$ cat config.mk
export PLATFORM = asap7
export DESIGN_NAME = regfile_sb
export DESIGN_NICKNAME = d
export VERILOG_FILES = /design/src/rtl/regfile_sb.sv
export SDC_FILE = /design/constraint.sdc
export NUM_CORES = 2
export LEC_CHECK = 0
export ABC_AREA = 1
export BUFFER_PORTS_ARGS = -buffer_cell BUFx2_ASAP7_75t_R
export CAP_MARGIN = 40
export CORE_ASPECT_RATIO = 1.2
export CORE_UTILIZATION = 35
export CORNER = BC
export CTS_BUF_LIST = BUFx4_ASAP7_75t_R BUFx8_ASAP7_75t_R
export DETAILED_ROUTE_END_ITERATION = 16
export SLEW_MARGIN = 20
export SYNTH_ARGS = -nofsm -noshare
export SYNTH_HDL_FRONTEND = slang
export SYNTH_SLANG_ARGS = --single-unit
$ cat constraint.sdc
# times in ps, capacitances in fF
create_clock -name clk -period 3070 [get_ports clk]
set_input_delay 614 -clock clk [delete_from_list [all_inputs] [get_ports clk]]
set_output_delay 614 -clock clk [all_outputs]
set_load 3 [all_outputs]
$ cat src/rtl/regfile_sb.sv
// regfile_sb: register file with pending scoreboard, optional write-to-read bypass and one-cycle debug read port (clk/rst, write wen/waddr/wdata, reads raddrN->rdataN/rbusyN, pend_set/pend_addr->pend_err, dbg_req/dbg_addr->dbg_valid/dbg_data)
module regfile_sb #(
  parameter int ADDR_WIDTH = 5,
  parameter int DATA_WIDTH = 32,
  parameter int BYPASS = 1
) (
  input  logic                  clk,
  input  logic                  rst,
  input  logic                  wen,
  input  logic [ADDR_WIDTH-1:0] waddr,
  input  logic [DATA_WIDTH-1:0] wdata,
  input  logic [ADDR_WIDTH-1:0] raddr1,
  input  logic [ADDR_WIDTH-1:0] raddr2,
  output logic [DATA_WIDTH-1:0] rdata1,
  output logic [DATA_WIDTH-1:0] rdata2,
  output logic                  rbusy1,
  output logic                  rbusy2,
  input  logic                  pend_set,
  input  logic [ADDR_WIDTH-1:0] pend_addr,
  output logic                  pend_err,
  input  logic                  dbg_req,
  input  logic [ADDR_WIDTH-1:0] dbg_addr,
  output logic                  dbg_valid,
  output logic [DATA_WIDTH-1:0] dbg_data
);
  localparam int N = 2 ** ADDR_WIDTH;
  localparam bit BYP = BYPASS != 0;
  logic [DATA_WIDTH-1:0] rf_q [N];
  logic [N-1:0]          pend_q, pend_d;
  logic                  pend_err_q, pend_err_d;
  logic                  dbg_valid_q;
  logic [DATA_WIDTH-1:0] dbg_data_q;
  logic                  we, ps, hit1, hit2;
  assign we = wen && waddr != '0;
  assign ps = pend_set && pend_addr != '0;
  assign hit1 = BYP && we && waddr == raddr1;
  assign hit2 = BYP && we && waddr == raddr2;
  assign rdata1 = raddr1 == '0 ? '0 : hit1 ? wdata : rf_q[raddr1];
  assign rdata2 = raddr2 == '0 ? '0 : hit2 ? wdata : rf_q[raddr2];
  assign rbusy1 = raddr1 != '0 && pend_q[raddr1] && !hit1;
  assign rbusy2 = raddr2 != '0 && pend_q[raddr2] && !hit2;
  assign pend_err_d = ps && pend_q[pend_addr];
  assign pend_err = pend_err_q;
  assign dbg_valid = dbg_valid_q;
  assign dbg_data = dbg_data_q;
  always_comb begin
    pend_d = pend_q;
    if (we) pend_d[waddr] = 1'b0;
    if (ps) pend_d[pend_addr] = 1'b1;
  end
  always_ff @(posedge clk or posedge rst) begin
    if (rst) begin
      for (int i = 0; i < N; i++) rf_q[i] <= '0;
      pend_q      <= '0;
      pend_err_q  <= 1'b0;
      dbg_valid_q <= 1'b0;
      dbg_data_q  <= '0;
    end else begin
      if (we) rf_q[waddr] <= wdata;
      pend_q      <= pend_d;
      pend_err_q  <= pend_err_d;
      dbg_valid_q <= dbg_req;
      if (dbg_req) dbg_data_q <= rf_q[dbg_addr];
    end
  end
endmodule

==> results.json <==
{
  "status": "finished, final reports clean",
  "p_total_w": 0.00183,
  "vias": 105000,
  "dp_cells": 11000,
  "fmax_ghz": 0.564,
  "syn_inst": 9804,
  "finClkSkew_ps": 6.42,
  "reg2reg_to": "dbg_data[13]$_DFFE_PP0P_",
  "tightest_slew_ps": 295,
  "core_mm2": 0.00354,
  "min_from": "dbg_data[9]$_DFFE_PP0P_",
  "postCtsResizedCells": 0,
  "grtUsageTotal_pct": 14.3,
  "place_congestion": 0.596,
  "final_cells": 11300,
  "drv_slew": 0,
  "yosysSeqAreaShare_pct": 32.2,
  "drt_iter0_drc": 2207,
  "ys_types": 37,
  "rows": 241,
  "wl_per_cell_um": 4.15,
  "die_h_um": 67.3,
  "fin_nets": 10500,
  "ant_nets": 0,
  "cts_hold_buf": 0,
  "mappedNetlistArea_mm2": 0.00124,
  "port_buffers": 161,
  "synth_top_area_cell": "DFFASRHQNx1",
  "crit_type": "in -> out",
  "hold_depth": 3,
  "dr.pass1.iters": 5,
  "clock_sinks": 1057,
  "postCtsSetupRepairBufs": 0,
  "highest_layer": "M7",
  "hpwl_um": 27700,
  "whs_endpoint": "dbg_data[9]$_DFFE_PP0P_",
  "ys.flop_type": "DFFASRHQNx1",
  "fin_tns_setup_ps": 0,
  "cellLeakagePower_nw": 633,
  "tritoncts": "done",
  "reg2reg_depth": 7,
  "wl_m3_um": 22400,
  "setup_viol": 0,
  "fin_area_mm2": 0.00132,
  "area_growth_syn_to_layout_pct": 6.45,
  "antenna_cells": 0,
  "cts_htree_levels": 4,
  "crit_arrival_ps": 1160,
  "grt_pass1_wl_um": 63700,
  "drc": 0,
  "io_pins": 162,
  "viasPerCell": 9.31,
  "grt_overflow": 0,
  "ys_warn_count": 1,
  "clk_path_buf_depth": 4,
  "ys_top_cells_by_area": "DFFASRHQNx1, OAI21x1, AO21x1",
  "cts_root_buffer": "BUFx8",
  "powerDensity_mw_per_mm2": 1380,
  "rrSetupSlack_ps": 2902,
  "wl_m2_um": 14600,
  "cap_violations": 0,
  "place_area_mm2": 0.00128,
  "critPathMaxFanout": 101,
  "wl_um": 46700,
  "die_area_mm2": 0.00380,
  "setup.worst_path.end_class": "primary output",
  "rsz0062_at_grt": "no",
  "min_period_ps": 1774,
  "synth_top_area_share_pct": 32.2,
  "numCtsBuffers": 145,
  "synth_seq_cells": 1057,
  "ys_top_cells_by_count": "AO21x1, NOR2x1, DFFASRHQNx1, NAND2x1, OAI21x1",
  "path_clk_slew_ps": 11,
  "irDropWorstVdd_mv": 0.584,
  "grt_pass1_vias": 88000,
  "rr_startpoint": "rf_q[493]$_DFFE_PP0P_",
  "fillers": 16800,
  "post-route-period-util_pct": 57.8,
  "slew_headroom_pct": 7.68,
  "start_kind": "input pin",
  "hold_class": "reg -> reg",
  "drive_gt1_share_pct": 15.7,
  "die_x_um": 56.4,
  "finalHoldViolations": 0,
  "grt_max_degree": 154,
  "start_util_pct": 35.1,
  "yosysMostFrequentCell": "AO21x1",
  "fin_util_pct": 37.4,
  "synthArstFlopShare_pct": 100,
  "syn_avg_cell_area_um2": 0.127,
  "cp.required_ps": 2456,
  "m4_length_um": 7830,
  "clk_latency_ps": 98
}
==> layout by cell type (no fill, tap or decap), types with 47 or more instances in the layout <==
cell and count:
NAND2x1 957, AND2x2 252, BUFx3 116, BUFx16f 79
NOR3x1 109, INVx1 666, BUFx8 185, BUFx2 149
BUFx6f 56, AO21x1 1267, AOI21x1 928, BUFx4 49
OAI21x1 968, AND3x1 167, AOI211x1 317, AO22x1 47
NOR2x1 1236, OA21x2 694, TIEHIx1 1057, DFFASRHQNx1 1057
==> cells by family after synthesis <==
kind of cell	count (synthesis)	share of synthesized area, %
AOI/OAI and AO/OA	4313	38.4
and+or+nand+nor	2768	20.2
buffers and inverters	1655	9.11
DFF	1057	32.2
xor gates and xnor gates	10	0.130
other	1	0.00352
==> metal layers <==
layer,vias up,track usage [%]
M5,24,3.65
M3,10600,28.9
M4,1111,5.32
M7,-,0.00719
M2,59900,32.1
M1,33200,-
M6,8,0.00973
==> metrics by stage <==
step                worst slack (ps)  hold WS [ps]
global route                    1299          48.8
floorplan                        409          48.3
global placement                1369          46.3
detailed placement              1380          46.8
finish                          1296          47.3
CTS                             1376          47.1
==> worst max-delay path by stage <==
stage	from	endpoint	slack [ps]	cells past startpoint
detailed placement	raddr2[0]	rdata2[7]	1380	12
global placement	raddr2[0]	rdata2[31]	1369	12
global route	raddr2[0]	rdata2[7]	1299	12
CTS	raddr2[0]	rdata2[7]	1376	12
floorplan	rst	dbg_data[0]$_DFFE_PP0P_	409	1
finish	raddr2[0]	rdata2[31]	1296	12
==> area by class of cell <==
| type | count | area (µm²) | share of cell area (%) |
|---|---|---|---|
| tie cells | 1057 | 46.2 | 3.49 |
| flip-flops and latches | 1057 | 401 | 30.3 |
| well taps | 725 | 21.1 | 1.60 |
| clock inverters | 4 | 0.248 | 0.0187 |
| multi-input cells | 7091 | 731 | 55.2 |
| inverters | 686 | 31.0 | 2.34 |
| clock buffers | 229 | 36.6 | 2.77 |
| repair buffers | 410 | 56.4 | 4.26 |
==> worst max-delay path: stages <==
cell     delay, ps
BUFx8           24
INVx13          33
BUFx6f          55
BUFx16f         33
BUFx6f          56
AO21x1          41
AOI21x1         11
OAI21x1         10
NAND2x1         16
AOI21x1         12
OAI21x1         27
BUFx2           24
==> sequential cells by signal (all words and copies together) (netlist names) <==
signal and cells:
rf_q 992, pend_err 1, pend_q 31, dbg_valid 1, dbg_data 32
==> power breakdown <==
group	switching (W)	internal (W)	total, W
Sequential	0.000118	0.000572	0.000691
Combinational	0.000360	0.000270	0.000631
Clock	0.000208	0.000303	0.000511
Total	0.000687	0.00115	0.00183
Note: power is estimated with default switching activity, not from simulation.
